This design was run with modified .lib files in place of the original ASAP7 PDK's. Gate delays, capacitances and power were changed (see the excerpt below), so these are not the results of the original ASAP7. The PDK's .lef, .gds and wire RC files are unchanged.

## config.mk

```make
export PLATFORM = asap7
export DESIGN_NAME = lsensor_seq_mc
export DESIGN_NICKNAME = d
export VERILOG_FILES = /design/src/rtl/lsensor_seq_mc.sv
export SDC_FILE = /design/constraint.sdc
export NUM_CORES = 1
export LEC_CHECK = 0
export ABC_CLOCK_PERIOD_IN_PS = 870
export BUFFER_PORTS_ARGS = -buffer_cell BUFx2_ASAP7_75t_R
export CAP_MARGIN = 20
export CORE_UTILIZATION = 55
export CORNER = TC
export DETAILED_ROUTE_END_ITERATION = 16
export PLACE_DENSITY = 0.71
export SETUP_SLACK_MARGIN = 15.0
export SLEW_MARGIN = 20
export SYNTH_ARGS = -nofsm -noshare
export SYNTH_HDL_FRONTEND = slang
export SYNTH_SLANG_ARGS = --single-unit
export TC_NLDM_LIB_FILES = /design/modified/asap7sc7p5t_AO_RVT_TT_nldm_211120.lib /design/modified/asap7sc7p5t_INVBUF_RVT_TT_nldm_220122.lib /design/modified/asap7sc7p5t_OA_RVT_TT_nldm_211120.lib /design/modified/asap7sc7p5t_SIMPLE_RVT_TT_nldm_211120.lib /design/modified/asap7sc7p5t_SEQ_RVT_TT_nldm_220123.lib
```

## constraint.sdc

```tcl
# times in ps, capacitances in fF
create_clock -name clk -period 870 [get_ports clk]
set_clock_uncertainty 15 [all_clocks]
set_input_delay 87 -clock clk [delete_from_list [all_inputs] [get_ports clk]]
set_output_delay 87 -clock clk [all_outputs]
set_load 2 [all_outputs]
```

## src/rtl/lsensor_seq_mc.sv

```systemverilog
// Multi-channel line-sensor readout sequencer: one timing engine drives NUM_CH sensors in
// lockstep, fetches integration/line/blank settings from config RAM and emits pixel strobes.
module lsensor_seq_mc #(
   parameter int unsigned PIX_NUM    = 512,
   parameter int unsigned NUM_CH     = 2,
   parameter int unsigned RAM_LAT    = 1,
   parameter int unsigned SP_TIMEOUT = 4096
) (
   input  logic                       clk,
   input  logic                       rst,
   input  logic                       start_in,
   input  logic                       stop_in,
   input  logic                       cont_mode_in,
   output logic                       reset_o,
   output logic                       sensor_clk_o,
   input  logic [NUM_CH-1:0]          ad_sp,
   output logic                       pix_valid_o,
   output logic [$clog2(PIX_NUM)-1:0] pix_idx_o,
   output logic [15:0]                line_idx_o,
   output logic                       busy_o,
   output logic                       done_o,
   output logic [1:0]                 err_o,
   output logic                       cfg_ram_rd_o,
   output logic [7:0]                 cfg_ram_addr_o,
   input  logic [31:0]                cfg_ram_din
);

   localparam int unsigned PixW = $clog2(PIX_NUM);

   typedef enum logic [2:0] {
      StIdle, StCfgRd, StInteg, StWaitSp, StData, StBlank, StDone
   } state_e;

   state_e      state_q, state_d;
   logic [31:0] cnt_q, cnt_d;            // shared per-state cycle counter
   logic [31:0] integ_q, integ_d;
   logic [31:0] lines_q, lines_d;
   logic [31:0] blank_q, blank_d;
   logic [31:0] line_cnt_q, line_cnt_d;  // lines finished in this capture (not wrapping at 16 bits)
   logic [15:0] line_idx_q, line_idx_d;
   logic        cont_q, cont_d;
   logic [1:0]  err_q, err_d;
   logic        start_q;
   logic        start_edge;
   logic        skew;
   logic [31:0] din_nz;

   assign start_edge = start_in & ~start_q;
   // Any channel disagreeing with channel 0 counts as skew.
   assign skew       = (ad_sp != {NUM_CH{ad_sp[0]}});
   // A zero setting behaves as one.
   assign din_nz     = (cfg_ram_din == 32'd0) ? 32'd1 : cfg_ram_din;

   // Next-state and datapath updates; stop_in overrides everything outside idle.
   always_comb begin
      state_d    = state_q;
      cnt_d      = cnt_q;
      integ_d    = integ_q;
      lines_d    = lines_q;
      blank_d    = blank_q;
      line_cnt_d = line_cnt_q;
      line_idx_d = line_idx_q;
      cont_d     = cont_q;
      err_d      = err_q;
      unique case (state_q)
         StIdle: begin
            if (start_edge && !stop_in) begin
               state_d    = StCfgRd;
               cnt_d      = '0;
               cont_d     = cont_mode_in;
               err_d      = '0;
               line_idx_d = '0;
               line_cnt_d = '0;
            end
         end
         StCfgRd: begin
            // Reads go out at cnt 0..2; each lands RAM_LAT cycles later.
            cnt_d = cnt_q + 32'd1;
            if (cnt_q == RAM_LAT) integ_d = din_nz;
            if (cnt_q == RAM_LAT + 1) lines_d = din_nz;
            if (cnt_q == RAM_LAT + 2) begin
               blank_d = din_nz;
               state_d = StInteg;
               cnt_d   = '0;
            end
         end
         StInteg: begin
            if (cnt_q == integ_q - 32'd1) begin
               state_d = StWaitSp;
               cnt_d   = '0;
            end else begin
               cnt_d = cnt_q + 32'd1;
            end
         end
         StWaitSp: begin
            if (ad_sp[0]) begin
               if (skew) err_d[1] = 1'b1;
               state_d = StData;
               cnt_d   = '0;
            end else if (cnt_q == SP_TIMEOUT - 1) begin
               err_d[0] = 1'b1;
               state_d  = StDone;
               cnt_d    = '0;
            end else begin
               cnt_d = cnt_q + 32'd1;
            end
         end
         StData: begin
            if (cnt_q == PIX_NUM - 1) begin
               state_d = StBlank;
               cnt_d   = '0;
            end else begin
               cnt_d = cnt_q + 32'd1;
            end
         end
         StBlank: begin
            if (cnt_q == blank_q - 32'd1) begin
               cnt_d = '0;
               if (!cont_q && (line_cnt_q == lines_q - 32'd1)) begin
                  state_d = StDone;
               end else begin
                  line_idx_d = line_idx_q + 16'd1;
                  line_cnt_d = line_cnt_q + 32'd1;
                  state_d    = StInteg;
               end
            end else begin
               cnt_d = cnt_q + 32'd1;
            end
         end
         StDone: begin
            state_d = StIdle;
            cnt_d   = '0;
         end
         default: begin
            state_d = StIdle;
            cnt_d   = '0;
         end
      endcase
      if (stop_in && (state_q != StIdle)) begin
         state_d = StIdle;
         cnt_d   = '0;
      end
   end

   // State and configuration registers.
   always_ff @(posedge clk or posedge rst) begin
      if (rst) begin
         state_q    <= StIdle;
         cnt_q      <= '0;
         integ_q    <= '0;
         lines_q    <= '0;
         blank_q    <= '0;
         line_cnt_q <= '0;
         line_idx_q <= '0;
         cont_q     <= 1'b0;
         err_q      <= '0;
         start_q    <= 1'b0;
      end else begin
         state_q    <= state_d;
         cnt_q      <= cnt_d;
         integ_q    <= integ_d;
         lines_q    <= lines_d;
         blank_q    <= blank_d;
         line_cnt_q <= line_cnt_d;
         line_idx_q <= line_idx_d;
         cont_q     <= cont_d;
         err_q      <= err_d;
         start_q    <= start_in;
      end
   end

   // Outputs decoded from registered state so reset clears them at once.
   always_comb begin
      reset_o        = (state_q == StInteg);
      pix_valid_o    = (state_q == StData);
      pix_idx_o      = (state_q == StData) ? cnt_q[PixW-1:0] : '0;
      line_idx_o     = line_idx_q;
      busy_o         = (state_q != StIdle);
      done_o         = (state_q == StDone);
      err_o          = err_q;
      cfg_ram_rd_o   = (state_q == StCfgRd) && (cnt_q < 32'd3);
      cfg_ram_addr_o = cfg_ram_rd_o ? (cnt_q[7:0] + 8'd1) : 8'd0;
   end

   assign sensor_clk_o = ~clk;

endmodule

```

## asap7_excerpts/config.mk

```make
# From asap7/config.mk (excerpt)
# A value set with ?= is a default, which the design's own settings replace.
export DONT_USE_CELLS          = *x1p*_ASAP7* *xp*_ASAP7*
export DONT_USE_CELLS          += SDF* ICG*
export IO_PLACER_H             ?= M4
export IO_PLACER_V             ?= M5
export MIN_ROUTING_LAYER       ?= M2
export MIN_CLK_ROUTING_LAYER   ?= M4
export MAX_ROUTING_LAYER       ?= M7
```

## asap7_excerpts/tech.lef

```lef
# From asap7/lef/asap7_tech_1x_201209.lef (excerpt)
LAYER M1
  TYPE ROUTING ;
  DIRECTION VERTICAL ;
  PITCH 0.036 ;
  WIDTH 0.018 ;
END M1
LAYER M2
  TYPE ROUTING ;
  DIRECTION HORIZONTAL ;
  WIDTH 0.018 ;
  PITCH 0.045 0.036 ;
END M2
LAYER M3
  TYPE ROUTING ;
  DIRECTION VERTICAL ;
  PITCH 0.036 ;
  WIDTH 0.018 ;
END M3
LAYER M4
  TYPE ROUTING ;
  DIRECTION HORIZONTAL ;
  PITCH 0.048 ;
  WIDTH 0.024 ;
END M4
LAYER M5
  TYPE ROUTING ;
  DIRECTION VERTICAL ;
  PITCH 0.048 ;
  WIDTH 0.024 ;
END M5
LAYER M6
  TYPE ROUTING ;
  DIRECTION HORIZONTAL ;
  PITCH 0.064 ;
  WIDTH 0.032 ;
END M6
LAYER M7
  TYPE ROUTING ;
  DIRECTION VERTICAL ;
  PITCH 0.064 ;
  WIDTH 0.032 ;
  TYPE ROUTING ;
  DIRECTION VERTICAL ;
END M7
# From asap7/lef/asap7sc7p5t_28_R_1x_220121a.lef (excerpt)
SITE asap7sc7p5t
  CLASS CORE ;
  SIZE 0.054 BY 0.270 ;
END asap7sc7p5t
```

## asap7_excerpts/setRC.tcl

```tcl
# From asap7/setRC.tcl (excerpt)
# Resistance in kohm and capacitance in fF, per um of wire. Final timing uses extracted values instead.
set_layer_rc -layer M2 -resistance 4.62311E-02 -capacitance 1.84542E-01
set_layer_rc -layer M3 -resistance 3.63251E-02 -capacitance 1.53955E-01
set_layer_rc -layer M4 -resistance 2.03083E-02 -capacitance 1.89434E-01
set_layer_rc -layer M5 -resistance 1.93005E-02 -capacitance 1.71593E-01
set_layer_rc -layer M6 -resistance 1.18619E-02 -capacitance 1.76146E-01
set_layer_rc -layer M7 -resistance 1.25311E-02 -capacitance 1.47030E-01
set_wire_rc -signal -resistance 3.23151E-02 -capacitance 1.73323E-01
set_wire_rc -clock -resistance 5.13971E-02 -capacitance 1.44549E-01
```

## asap7_excerpts/modified/cells.lib

```liberty
/* modified .lib: these are not the original PDK's values */
/* An excerpt, not the whole library; the values are the modified ones that the flow read. Cells:
   for some kinds of gate, the type with the most instances after synthesis (run 1). The tables are
   samples, cut to their first index points. Units and nominal conditions, the same in each file,
   are given once. Everything else is left out. */
/* /design/modified/asap7sc7p5t_AO_RVT_TT_nldm_211120.lib (modified) */
library (asap7sc7p5t_AO_RVT_TT_nldm_211120) {
  delay_model : table_lookup;
  capacitive_load_unit (1,ff);
  leakage_power_unit : "1pW";
  time_unit : "1ps";
  voltage_unit : "1V";
  input_threshold_pct_fall : 50;
  input_threshold_pct_rise : 50;
  nom_voltage : 0.7;
  output_threshold_pct_fall : 50;
  output_threshold_pct_rise : 50;
  slew_lower_threshold_pct_fall : 10;
  slew_lower_threshold_pct_rise : 10;
  slew_upper_threshold_pct_fall : 90;
  slew_upper_threshold_pct_rise : 90;
  lu_table_template (delay_template_7x7_x1) {
    variable_1 : input_net_transition;
    variable_2 : total_output_net_capacitance;
  }
  cell (AO21x1_ASAP7_75t_R) {
    area : 0.08748;
    leakage_power () {
      value : 69.1598;
    }
    pin (Y) {
      direction : output;
      function : "(A1 * A2) + (B)";
      timing () {
        related_pin : "A1";
        timing_sense : positive_unate;
        timing_type : combinational;
        cell_rise (delay_template_7x7_x1) {
          index_1 ("5, 10");
          index_2 ("0.72, 1.44, 2.88");
          values ( \
            "21.2039, 25.3657, 32.9281", \
            "22.6128, 26.7726, 34.3281" \
          );
        }
      }
    }
    pin (A1) {
      direction : input;
      capacitance : 0.789555;
    }
    pin (A2) {
      direction : input;
      capacitance : 0.809428;
    }
    pin (B) {
      direction : input;
      capacitance : 0.810447;
    }
  }
}
/* /design/modified/asap7sc7p5t_INVBUF_RVT_TT_nldm_220122.lib (modified) */
library (asap7sc7p5t_INVBUF_RVT_TT_nldm_211120) {
  lu_table_template (delay_template_7x7_x1) {
    variable_1 : input_net_transition;
    variable_2 : total_output_net_capacitance;
  }
  cell (BUFx2_ASAP7_75t_R) {
    area : 0.0729;
    leakage_power () {
      value : 65.4845;
    }
    pin (Y) {
      direction : output;
      function : "A";
      timing () {
        related_pin : "A";
        timing_sense : positive_unate;
        timing_type : combinational;
        cell_rise (delay_template_7x7_x1) {
          index_1 ("5, 10, 20");
          index_2 ("1.44, 2.88");
          values ( \
            "16.2821, 19.47", \
            "17.9913, 21.1121", \
            "21.0973, 24.2392" \
          );
        }
      }
    }
    pin (A) {
      direction : input;
      capacitance : 0.582364;
    }
  }
  cell (INVx1_ASAP7_75t_R) {
    area : 0.04374;
    leakage_power () {
      value : 23.0215;
    }
    pin (Y) {
      direction : output;
      function : "!A";
      timing () {
        related_pin : "A";
        timing_sense : negative_unate;
        timing_type : combinational;
        cell_rise (delay_template_7x7_x1) {
          index_1 ("5, 10, 20");
          index_2 ("0.72, 1.44");
          values ( \
            "5.11129, 7.28253", \
            "6.43753, 8.59577", \
            "8.57897, 11.2988" \
          );
        }
      }
    }
    pin (A) {
      direction : input;
      capacitance : 0.756312;
    }
  }
}
/* /design/modified/asap7sc7p5t_OA_RVT_TT_nldm_211120.lib (modified) */
library (asap7sc7p5t_OA_RVT_TT_nldm_211120) {
  lu_table_template (delay_template_7x7_x1) {
    variable_1 : input_net_transition;
    variable_2 : total_output_net_capacitance;
  }
  power_lut_template (power_template_7x7_x1) {
    variable_1 : input_transition_time;
    variable_2 : total_output_net_capacitance;
  }
  cell (OA21x2_ASAP7_75t_R) {
    area : 0.10206;
    leakage_power () {
      value : 112.028;
    }
    pin (Y) {
      direction : output;
      function : "(A1 * B) + (A2 * B)";
      timing () {
        related_pin : "A1";
        timing_sense : positive_unate;
        timing_type : combinational;
        cell_rise (delay_template_7x7_x1) {
          index_1 ("5, 10");
          index_2 ("1.44, 2.88, 5.76");
          values ( \
            "18.7211, 21.9943, 27.6755", \
            "20.0709, 23.3419, 29.0161" \
          );
        }
      }
      internal_power () {
        related_pin : "B";
        when : "(!A1 * A2)";
        rise_power (power_template_7x7_x1) {
          index_1 ("5, 10, 20");
          index_2 ("1.44, 2.88, 5.76");
          values ( \
            "0.13044, 0.136744, 0.143139", \
            "0.127659, 0.133773, 0.140332", \
            "0.124517, 0.127347, 0.134471" \
          );
        }
      }
    }
    pin (A1) {
      direction : input;
      capacitance : 0.698902;
    }
    pin (A2) {
      direction : input;
      capacitance : 0.736963;
    }
    pin (B) {
      direction : input;
      capacitance : 0.721544;
    }
  }
}
/* /design/modified/asap7sc7p5t_SIMPLE_RVT_TT_nldm_211120.lib (modified) */
library (asap7sc7p5t_SIMPLE_RVT_TT_nldm_211120) {
  lu_table_template (delay_template_7x7_x1) {
    variable_1 : input_net_transition;
    variable_2 : total_output_net_capacitance;
  }
  power_lut_template (power_template_7x7_x1) {
    variable_1 : input_transition_time;
    variable_2 : total_output_net_capacitance;
  }
  cell (AND3x1_ASAP7_75t_R) {
    area : 0.08748;
    leakage_power () {
      value : 42.3192;
    }
    pin (Y) {
      direction : output;
      function : "(A * B * C)";
      timing () {
        related_pin : "A";
        timing_sense : positive_unate;
        timing_type : combinational;
        cell_rise (delay_template_7x7_x1) {
          index_1 ("5, 10, 20");
          index_2 ("0.72, 1.44");
          values ( \
            "15.9893, 18.7505", \
            "16.9353, 19.731", \
            "19.0275, 21.7428" \
          );
        }
      }
    }
    pin (A) {
      direction : input;
      capacitance : 0.784374;
    }
    pin (B) {
      direction : input;
      capacitance : 0.73551;
    }
    pin (C) {
      direction : input;
      capacitance : 0.734546;
    }
  }
  cell (MAJx2_ASAP7_75t_R) {
    area : 0.13122;
    leakage_power () {
      value : 157.313;
    }
    pin (Y) {
      direction : output;
      function : "(A * B) + (A * C) + (B * C)";
      timing () {
        related_pin : "A";
        timing_sense : positive_unate;
        timing_type : combinational;
        cell_rise (delay_template_7x7_x1) {
          index_1 ("5, 10");
          index_2 ("1.44, 2.88");
          values ( \
            "20.4981, 24.1354", \
            "21.8934, 25.5235" \
          );
        }
      }
    }
    pin (A) {
      direction : input;
      capacitance : 0.60957;
    }
    pin (B) {
      direction : input;
      capacitance : 1.15026;
    }
    pin (C) {
      direction : input;
      capacitance : 0.97819;
    }
  }
  cell (NAND2x1_ASAP7_75t_R) {
    area : 0.08748;
    leakage_power () {
      value : 47.4425;
    }
    pin (Y) {
      direction : output;
      function : "(!A) + (!B)";
      timing () {
        related_pin : "A";
        timing_sense : negative_unate;
        timing_type : combinational;
        cell_rise (delay_template_7x7_x1) {
          index_1 ("5, 10, 20");
          index_2 ("0.72, 1.44, 2.88");
          values ( \
            "9.44316, 12.1406, 17.4017", \
            "11.0042, 13.7901, 19.0337", \
            "14.3331, 17.0666, 22.3752" \
          );
        }
      }
    }
    pin (A) {
      direction : input;
      capacitance : 1.31694;
    }
    pin (B) {
      direction : input;
      capacitance : 1.31714;
    }
  }
  cell (NOR2x1_ASAP7_75t_R) {
    area : 0.08748;
    leakage_power () {
      value : 46.7758;
    }
    pin (Y) {
      direction : output;
      function : "(!A * !B)";
      timing () {
        related_pin : "A";
        timing_sense : negative_unate;
        timing_type : combinational;
        cell_rise (delay_template_7x7_x1) {
          index_1 ("5, 10");
          index_2 ("0.72, 1.44");
          values ( \
            "12.155, 15.8294", \
            "14.1242, 17.8276" \
          );
        }
      }
    }
    pin (A) {
      direction : input;
      capacitance : 1.1015;
    }
    pin (B) {
      direction : input;
      capacitance : 1.1189;
    }
  }
  cell (OR3x1_ASAP7_75t_R) {
    area : 0.08748;
    leakage_power () {
      value : 72.1141;
    }
    pin (Y) {
      direction : output;
      function : "(A) + (B) + (C)";
      timing () {
        related_pin : "A";
        timing_sense : positive_unate;
        timing_type : combinational;
        cell_rise (delay_template_7x7_x1) {
          index_1 ("5, 10");
          index_2 ("0.72, 1.44, 2.88");
          values ( \
            "14.236, 17.5105, 23.7333", \
            "16.029, 19.2973, 25.53" \
          );
        }
      }
    }
    pin (A) {
      direction : input;
      capacitance : 0.757132;
    }
    pin (B) {
      direction : input;
      capacitance : 0.707919;
    }
    pin (C) {
      direction : input;
      capacitance : 0.708285;
    }
  }
  cell (TIEHIx1_ASAP7_75t_R) {
    area : 0.04374;
    leakage_power () {
      value : 0.447185;
    }
    pin (H) {
      direction : output;
      function : "1";
    }
  }
  cell (XNOR2x2_ASAP7_75t_R) {
    area : 0.16038;
    leakage_power () {
      value : 179.768;
    }
    pin (Y) {
      direction : output;
      function : "(A * B) + (!A * !B)";
      timing () {
        related_pin : "A";
        timing_sense : positive_unate;
        timing_type : combinational;
        when : "B";
        cell_rise (delay_template_7x7_x1) {
          index_1 ("5, 10");
          index_2 ("1.44, 2.88");
          values ( \
            "30.388, 35.5164", \
            "31.9902, 37.1179" \
          );
        }
      }
      internal_power () {
        related_pin : "B";
        when : "!A";
        rise_power (power_template_7x7_x1) {
          index_1 ("5, 10");
          index_2 ("1.44, 2.88, 5.76");
          values ( \
            "0.475, 0.482603, 0.490074", \
            "0.47116, 0.478448, 0.485645" \
          );
        }
      }
    }
    pin (A) {
      direction : input;
      capacitance : 0.992108;
    }
    pin (B) {
      direction : input;
      capacitance : 0.959155;
    }
  }
}
/* /design/modified/asap7sc7p5t_SEQ_RVT_TT_nldm_220123.lib (modified) */
library (asap7sc7p5t_SEQ_RVT_TT_nldm_220123) {
  lu_table_template (delay_template_7x7) {
    variable_1 : input_net_transition;
    variable_2 : total_output_net_capacitance;
  }
  power_lut_template (passive_power_template_7x1) {
    variable_1 : input_transition_time;
  }
  cell (DFFASRHQNx1_ASAP7_75t_R) {
    area : 0.37908;
    leakage_power () {
      value : 170.247;
    }
    pin (QN) {
      direction : output;
      function : "IQN";
      timing () {
        related_pin : "CLK";
        timing_sense : non_unate;
        timing_type : rising_edge;
        cell_rise (delay_template_7x7) {
          index_1 ("5, 10, 20");
          index_2 ("0.72, 1.44");
          values ( \
            "53.8503, 59.2962", \
            "55.6612, 61.1054", \
            "59.1844, 64.6467" \
          );
        }
      }
    }
    pin (CLK) {
      direction : input;
      capacitance : 0.601769;
      internal_power () {
        when : "(!D * !RESETN * !SETN * !QN)";
        rise_power (passive_power_template_7x1) {
          index_1 ("5, 10");
          values ( \
            "0.256333, 0.253544" \
          );
        }
      }
    }
    pin (D) {
      direction : input;
      capacitance : 0.730183;
    }
    pin (RESETN) {
      direction : input;
      capacitance : 0.961727;
    }
    pin (SETN) {
      direction : input;
      capacitance : 1.40329;
    }
    ff (IQN,IQNN) {
      clear : "!SETN";
      clocked_on : "CLK";
      next_state : "!D";
      preset : "!RESETN";
    }
  }
}
```

# results with the modified .lib
After elaboration in Yosys (flattened, before gate mapping)
Cells that the tools add are included.
{"block": "op_classes", "add_sub_neg": 7, "order_cmp": 1, "eq_ne": 28, "muxes": 35, "n_bitwise": 3, "n_reduce_logical": 19}
{"cell": "$mux 32", "n": 11}
{"cell": "$pmux 32 s6", "n": 1}
{"cell": "$eq 32x32->1", "n": 3}
{"cell": "$sub 32x1->32 const B", "n": 3}
{"cell": "$add 32x1->32 const B", "n": 2}
{"cell": "$eq 32x2->1 const B", "n": 2}
{"cell": "$pmux 32 s2", "n": 1}
{"cell": "$mux 16", "n": 3}
{"cell": "$eq 32x1->1 const B", "n": 1}
{"cell": "$eq 32x12->1 const B", "n": 1}
{"cell": "$eq 32x9->1 const B", "n": 1}
{"cell": "$logic_not 32->1", "n": 1}
{"cell": "$lt 32x2->1 const B", "n": 1}
{"cell": "$pmux 16 s2", "n": 1}
{"cell": "$mux 3", "n": 9}
{"cell": "$pmux 3 s6", "n": 1}
{"cell": "$add 16x1->16 const B", "n": 1}
{"cell": "$ne 2x2->1 const B", "n": 7}
{"cell": "$reduce_and 4->1", "n": 3}
{"cell": "$eq 3x3->1 const B", "n": 3}
{"cell": "$mux 9", "n": 1}
{"cell": "$ne 3x3->1 const B", "n": 3}
{"cell": "$add 8x1->8 const B", "n": 1}
{"cell": "$mux 8", "n": 1}
{"cell": "17 further kinds", "n": 31}
{"block": "word_totals", "ff_bits": 183, "input_bits": 39, "word_cells": 104}

Depth between registers and ports, before layout
Gate-level depths: netlist (run 1).
{"block": "logic_depth", "ltp_word": 7, "mapped_depth": 16, "mapped_depth_nobuf": 10}

Cells and area after synthesis (run 1), for the excerpt's cell types
{"cell_type": "DFFASRHQNx1", "n": 183, "area_um2": 69.372}
{"cell_type": "OA21x2", "n": 123, "area_um2": 12.553}
{"cell_type": "NAND2x1", "n": 119, "area_um2": 10.410}
{"cell_type": "BUFx2", "n": 102, "area_um2": 7.436}
{"cell_type": "INVx1", "n": 94, "area_um2": 4.112}
{"cell_type": "AND3x1", "n": 93, "area_um2": 8.136}
{"cell_type": "XNOR2x2", "n": 85, "area_um2": 13.632}
{"cell_type": "AO21x1", "n": 65, "area_um2": 5.686}
{"cell_type": "OR3x1", "n": 61, "area_um2": 5.336}
{"cell_type": "NOR2x1", "n": 38, "area_um2": 3.324}
{"cell_type": "MAJx2", "n": 1, "area_um2": 0.131}
{"cell_type": "TIEHIx1", "n": 1, "area_um2": 0.044}
{"cell_type": "other types (31)", "n": 410, "area_um2": 48.391}
{"cell_type": "total", "n": 1375, "area_um2": 188.563}

# results with the modified .lib
==> run summary, run 1 <==
Status - finished, final reports clean
Endpoints failing setup - 0
Die W - 20.5 um
Post-synthesis register bit count - 183
Overall Power - 1.49 mW
Footprint of the multi-input gates - 106 um^2
Min Hold Slack - 7.17 ps
Largest net degree at the start of global routing - 157
Overflow after GRT - 0
Placement Cell Area - 198 um^2
Tcrit/Tclk final - 0.860
RePlAce Congestion - 0.575
Via Count - 13700
Nets@finish - 1594
Most frequent cells in the layout - 183 x DFFASRHQNx1, 183 x TIEHIx1, 123 x OA21x2, 119 x NAND2x1
Setup crit end kind - flip-flop
Critical path buffer and inverter count - 1
Post CTS Setup Buffer Count - 0
Setup ws final - 122 ps
First-pass GRT wire length - 6.39 mm
Boundary Pins - 80
Maximum buffer depth of the clock tree - 2
Average wire per standard cell - 2.47 um
Setup TNS - 0 ps
Area delta synth->final - 8.36%
DRT iter0 DRCs - 311
Num CTS Buffers - 17
Async set or reset register ratio after synthesis - 1.00
Family with the most delay on the worst path - simple AND/OR/NAND/NOR gates
Crit path cell chain - AND5x1 > AND3x1 > XOR2x2 > AOI211x1 > OR5x1 > OR5x1 > OR5x1 > AO21x2 > BUFx3 > OR3x1 > AOI21x1
Finished layout cell area - 204 um^2
Post-route ant nets - 0
Fillers - 1899
Vias in the first global route - 12200
CTS root buffer - BUFx4
Leak Pwr - 85.8 nW
CP max-delay cell - DFFASRHQNx1
Vias per cell - 8.02
Share of cells above drive strength 1 - 0.301
Most common flop cell mapped by yosys - DFFASRHQNx1
Final hold vios - 0
Avg Cell Area, Syn - 0.137 um^2
Power per cell area - 7300 nW/um^2
1st-pass router iterations - 4
Crit path DAT - 795 ps
Worst path max stage delay - 90 ps
Relative slew margins - 0.206
Rows - 68
Max Slew Vio Count - 0
Final wirelength - 4.20 mm
ANT cells - 0
Max Clk Rate - 1340 MHz
Cts repair resizes - 0
# DRC - 0
Clock latency on the worst-skew pair - 90 ps
Die area - 421 um^2
Ys Warns - 1
Core Region - 339 um^2
Critical path class - flip-flop to flip-flop
Synth cell types - 43
Slew of the pin with the lowest slew margin - 254 ps
Worst Hold Class - input port to flip-flop
CTS tree - built
Peak supply drop - 3.26 mV
CP Launch Type - flip-flop
Max-Cap Viols - 0
Sequential Area - 69.4 um^2
Cell repeated most along the worst path - OR5x1
Unrepaired setup endpoints after global routing - false
Detail Placement HPWL - 3.14 mm
CTS H-tree depth - 4
Chip height - 20.5 um
Final Critical Period - 748 ps
Req. time, crit path - 916 ps
Sequential-to-total area share from yosys stat - 0.368
Crit Path Max Fanout - 26
Total GRT Usage - 0.121
Synth Cell Area - 189 um^2
Post-Place Setup Slack - 138 ps
Gate Count Post-Synth - 1375
IO buf count - 73
Clk pin slew, worst setup/hold paths - 23 ps
Starting Density - 0.556
## worst reg2reg max path: cells and delay by family, from the launching register on
family | cells | stage delay [ps]
XOR/XNOR | 1 | 58
AO/OA/AOI/OAI | 3 | 134
buffers and inverters | 1 | 61
AND/OR/NAND/NOR | 6 | 365
flip-flops | 1 | 90
## sequential cells by signal (all words and copies together), names as in the netlist
register / cells
start_q: 1
lines_q: 32
line_idx_o: 16
line_cnt_q: 32
integ_q: 32
blank_q: 32
err_o: 2
cnt_q: 32
cont_q: 1
state_q: 3
## final timing paths
kind / cells after the start / to / from / slack, ps
worst max-delay path: 11 / line_idx_o[8] / blank_q[1] / 122
worst min-delay path: 2 / integ_q[12] / cfg_ram_din[12] / 7
worst max register to register: 11 / line_idx_o[8] / blank_q[1] / 122
worst min register to register: 2 / cont_q / cont_q / 57
max in group asynchronous: 7 / blank_q[6] / rst / 606
min in group asynchronous: 4 / line_cnt_q[30] / rst / 20
## where the power goes
group	total [mW]	switching [mW]	internal, mW
registers	0.431	0.148	0.282
clock network	0.183	0.116	0.0667
logic	0.879	0.482	0.396
## final cells by class
class / instances / share of cell area
multi-input cells: 981 / 0.520
flip-flops and latches: 183 / 0.340
tie cells: 189 / 0.0405
repair buffers: 88 / 0.0362
clock buffers: 22 / 0.0203
inverters: 93 / 0.0201
well taps: 136 / 0.0194
clock inverters: 11 / 0.00428
## synthesized netlist by cell type, drive strengths merged, types with 12 or more instances
library cell | n | area (um^2)
AND3 | 94 | 8.24
OR4 | 30 | 3.06
AOI21 | 18 | 2.10
DFFASRHQN | 183 | 69.4
BUF | 115 | 8.84
AO21 | 65 | 5.69
OAI21 | 36 | 4.20
OR5 | 24 | 2.80
XOR2 | 28 | 4.49
OA21 | 123 | 12.6
AOI211 | 12 | 2.10
AND2 | 41 | 3.59
INV | 94 | 4.11
OA211 | 29 | 3.38
OR3 | 62 | 5.44
NOR2 | 39 | 3.47
AND4 | 63 | 6.43
XNOR2 | 86 | 13.8
NAND2 | 119 | 10.4
AND5 | 30 | 3.50
OR2 | 30 | 2.62
## metal layers
| layer | global-route usage | part of all wire | up-vias | wire length (um) |
|---|---|---|---|---|
| M3 | 0.260 | 0.53 | 829 | 2220 |
| M1 | - | - | 5020 | - |
| M7 | 0 | 0 | - | 0 |
| M5 | 0.0238 | 0.023 | 0 | 98 |
| M4 | 0.0296 | 0.096 | 108 | 404 |
| M2 | 0.275 | 0.35 | 7699 | 1480 |
| M6 | 0 | 0 | 0 | 0 |
## logic make-up after synthesis
logic type | after synthesis | share of synthesized area
AND/OR/NAND/NOR | 551 | 0.279
AO/OA/AOI/OAI | 315 | 0.186
buffers and inverters | 209 | 0.0687
flip-flops | 183 | 0.368
XOR/XNOR | 114 | 0.0970
other | 2 | 0.000464
adder cells (fa/ha/maj) | 1 | 0.000696
## stage by stage
stage                util  cells
CTS                 0.600   1700
detailed placement  0.585   1666
global route        0.603   1703
floorplan               -   1562
finish              0.603   1703
global placement    0.585   1666
## timing repair
action / in CTS / in global routing
endpoints found under the setup margin: 0 / 0
hold endpoints to repair: 28 / 1
hold buffers: 3 / 1
Power figures use the tool's default switching activity.
==> inputs of run 2 (changes only) <==
--- a/config.mk
+++ b/config.mk
@@ -8,6 +8,7 @@
 export ABC_CLOCK_PERIOD_IN_PS = 870
 export BUFFER_PORTS_ARGS = -buffer_cell BUFx2_ASAP7_75t_R
 export CAP_MARGIN = 20
+export CORE_ASPECT_RATIO = 0.7
 export CORE_UTILIZATION = 55
 export CORNER = TC
 export DETAILED_ROUTE_END_ITERATION = 16
# results with the modified .lib
==> run summary, run 2 (synthesis gave the netlist of run 1 again) <==
Sequential Area - 69.4 um^2 (unchanged)
Area delta synth->final - 9.40% (was 8.36%)
Clk pin slew, worst setup/hold paths - 17 ps (was 23 ps)
Number of instances in the placed design - 1643 (was 1666)
Final hold vios - 0 (unchanged)
Worst path max stage delay - 90 ps (about the same)
Crit path cell chain - AND5x1 > AND3x1 > XOR2x2 > AOI211x1 > OR5x1 > OR5x1 > OR5x1 > AO21x2 > BUFx3 > OR3x1 > AOI21x1 (unchanged)
Clock latency on the worst-skew pair - 86 ps (was 90 ps)
Detail Placement HPWL - 3.32 mm (was 3.14 mm)
DRT iter0 DRCs - 450 (was 311)
Cell repeated most along the worst path - OR5x1 (unchanged)
Max Clk Rate - 1340 MHz (about the same)
Non-filler cells, final - 1679 (was 1703)
Req. time, crit path - 907 ps (was 916 ps)
Max Slew Vio Count - 0 (unchanged)
Boundary Pins - 80 (unchanged)
Maximum buffer depth of the clock tree - 2 (unchanged)
Power per cell area - 7620 nW/um^2 (was 7300 nW/um^2)
Slew of the pin with the lowest slew margin - 263 ps (was 254 ps)
Unrepaired setup endpoints after global routing - false (unchanged)
Comb pwr share - 0.568 (was 0.589)
Final wirelength - 4.44 mm (was 4.20 mm)
Critical path class - flip-flop to flip-flop (unchanged)
Max-Cap Viols - 0 (unchanged)
RePlAce Congestion - 0.638 (was 0.575)
Vias per cell - 8.43 (was 8.02)
Average wire per standard cell - 2.65 um (was 2.47 um)
Finished layout cell area - 206 um^2 (was 204 um^2)
Status - finished, final reports clean (unchanged)
Net Sw Power - 780 uW (was 747 uW)
Crit Path Max Fanout - 18 (was 26)
Leak Pwr - 88.1 nW (was 85.8 nW)
IO buf count - 73 (unchanged)
Starting Density - 0.555 (was 0.556)
Final Critical Period - 749 ps (was 748 ps)
Worst Hold Class - input port to flip-flop (unchanged)
# DRC - 0 (unchanged)
CTS H-tree depth - 4 (unchanged)
Overall Power - 1.57 mW (was 1.49 mW)
CP Launch Type - flip-flop (unchanged)
Cts repair resizes - 0 (unchanged)
Internal - 791 uW (was 745 uW)
Via Count - 14200 (was 13700)
Die area - 422 um^2 (was 421 um^2)
Setup TNS - 0 ps (unchanged)
Fillers - 1822 (was 1899)
Rows - 57 (was 68)
Tcrit/Tclk final - 0.861 (was 0.860)
First-pass GRT wire length - 6.69 mm (was 6.39 mm)
Vias in the first global route - 11800 (was 12200)
Die W - 24.1 um (was 20.5 um)
Num CTS Buffers - 17 (unchanged)
Largest net degree at the start of global routing - 95 (was 157)
Share of cells above drive strength 1 - 0.300 (was 0.301)
Flop pwr share - 0.278 (was 0.289)
Core Region - 340 um^2 (was 339 um^2)
CTS tree - built (unchanged)
Endpoints failing setup - 0 (unchanged)
CP max-delay cell - DFFASRHQNx1 (unchanged)
Net Sw Frac - 0.496 (was 0.501)
Crit path DAT - 786 ps (was 795 ps)
Most frequent cells in the layout - 183 x DFFASRHQNx1, 183 x TIEHIx1, 123 x OA21x2, 119 x NAND2x1 (unchanged)
Post-route ant nets - 0 (unchanged)
Overflow after GRT - 0 (unchanged)
Setup crit end kind - flip-flop (unchanged)
Footprint of the multi-input gates - 106 um^2 (unchanged)
CTS root buffer - BUFx8 (was BUFx4)
Total GRT Usage - 0.126 (was 0.121)
Chip height - 17.5 um (was 20.5 um)
Nets@finish - 1591 (was 1594)
1st-pass router iterations - 6 (was 4)
ANT cells - 0 (unchanged)
Placement Cell Area - 198 um^2 (about the same)
Relative slew margins - 0.177 (was 0.206)
Clock power share - 0.154 (was 0.123)
Peak supply drop - 4.09 mV (was 3.26 mV)
## run 2: critical path: cells and delay by family (launching register included)
family / cells / cell delay [ps]
flip-flops: 1 / 90
AO/OA/AOI/OAI: 3 / 120
buffers and inverters: 1 / 55
XOR/XNOR: 1 / 57
AND/OR/NAND/NOR: 6 / 366
## run 2: final timing paths
| check | start | end | slack [ps] | cells after the start |
|---|---|---|---|---|
| setup / recovery | blank_q[1] | line_cnt_q[20] | 121 | 11 |
| hold reg to reg | cont_q | cont_q | 59 | 2 |
| setup reg to reg | blank_q[1] | line_cnt_q[20] | 121 | 11 |
| hold / removal | start_in | start_q | 6 | 2 |
| min in group asynchronous | rst | line_cnt_q[24] | 9 | 3 |
| max in group asynchronous | rst | cnt_q[1] | 664 | 5 |
## run 2: routing by layer
metal	up-vias	GRT usage	routed length, um
M3	1123	0.215	1910
M6	0	0	0
M7	-	0	0
M2	7939	0.352	1810
M4	76	0.0424	669
M5	0	0.0171	58
M1	5016	-	-
## run 2: power groups by stage
stage	Clock [mW]	Sequential, mW	Combinational (mW)
4_1_cts	0.243	0.434	0.880
3_3_place_gp	0.00246	0.436	0.868
2_1_floorplan	0.00139	0.371	0.848
5_1_grt	0.251	0.442	0.923
3_5_place_dp	0.00246	0.437	0.877
6_report	0.241	0.437	0.893
## run 2: layout make-up
type / count / share of cell area
Timing Repair Buffer: 85 / 0.0353
Clock buffer: 27 / 0.0346
Tie cell: 189 / 0.0401
Inverter: 93 / 0.0199
Sequential cell: 183 / 0.336
Tap cell: 114 / 0.0161
Multi-Input combinational cell: 981 / 0.515
Clock inverter: 7 / 0.00297
## run 2: per-stage QoR
stage / util / setup slack, ps / hold slack, ps
6_report: 0.607 / 121 / 5.68
3_3_place_gp: 0.581 / 147 / 56.3
5_1_grt: 0.607 / 108 / 4.31
3_5_place_dp: 0.581 / 143 / 59.2
4_1_cts: 0.604 / 134 / 6.29
2_1_floorplan: - / 247 / 54.8
## run 2: timing repair
item                                   in CTS  in global routing
hold buffers                                1                  1
setup buffers                               0                  0
endpoints found under the hold margin       1                  6
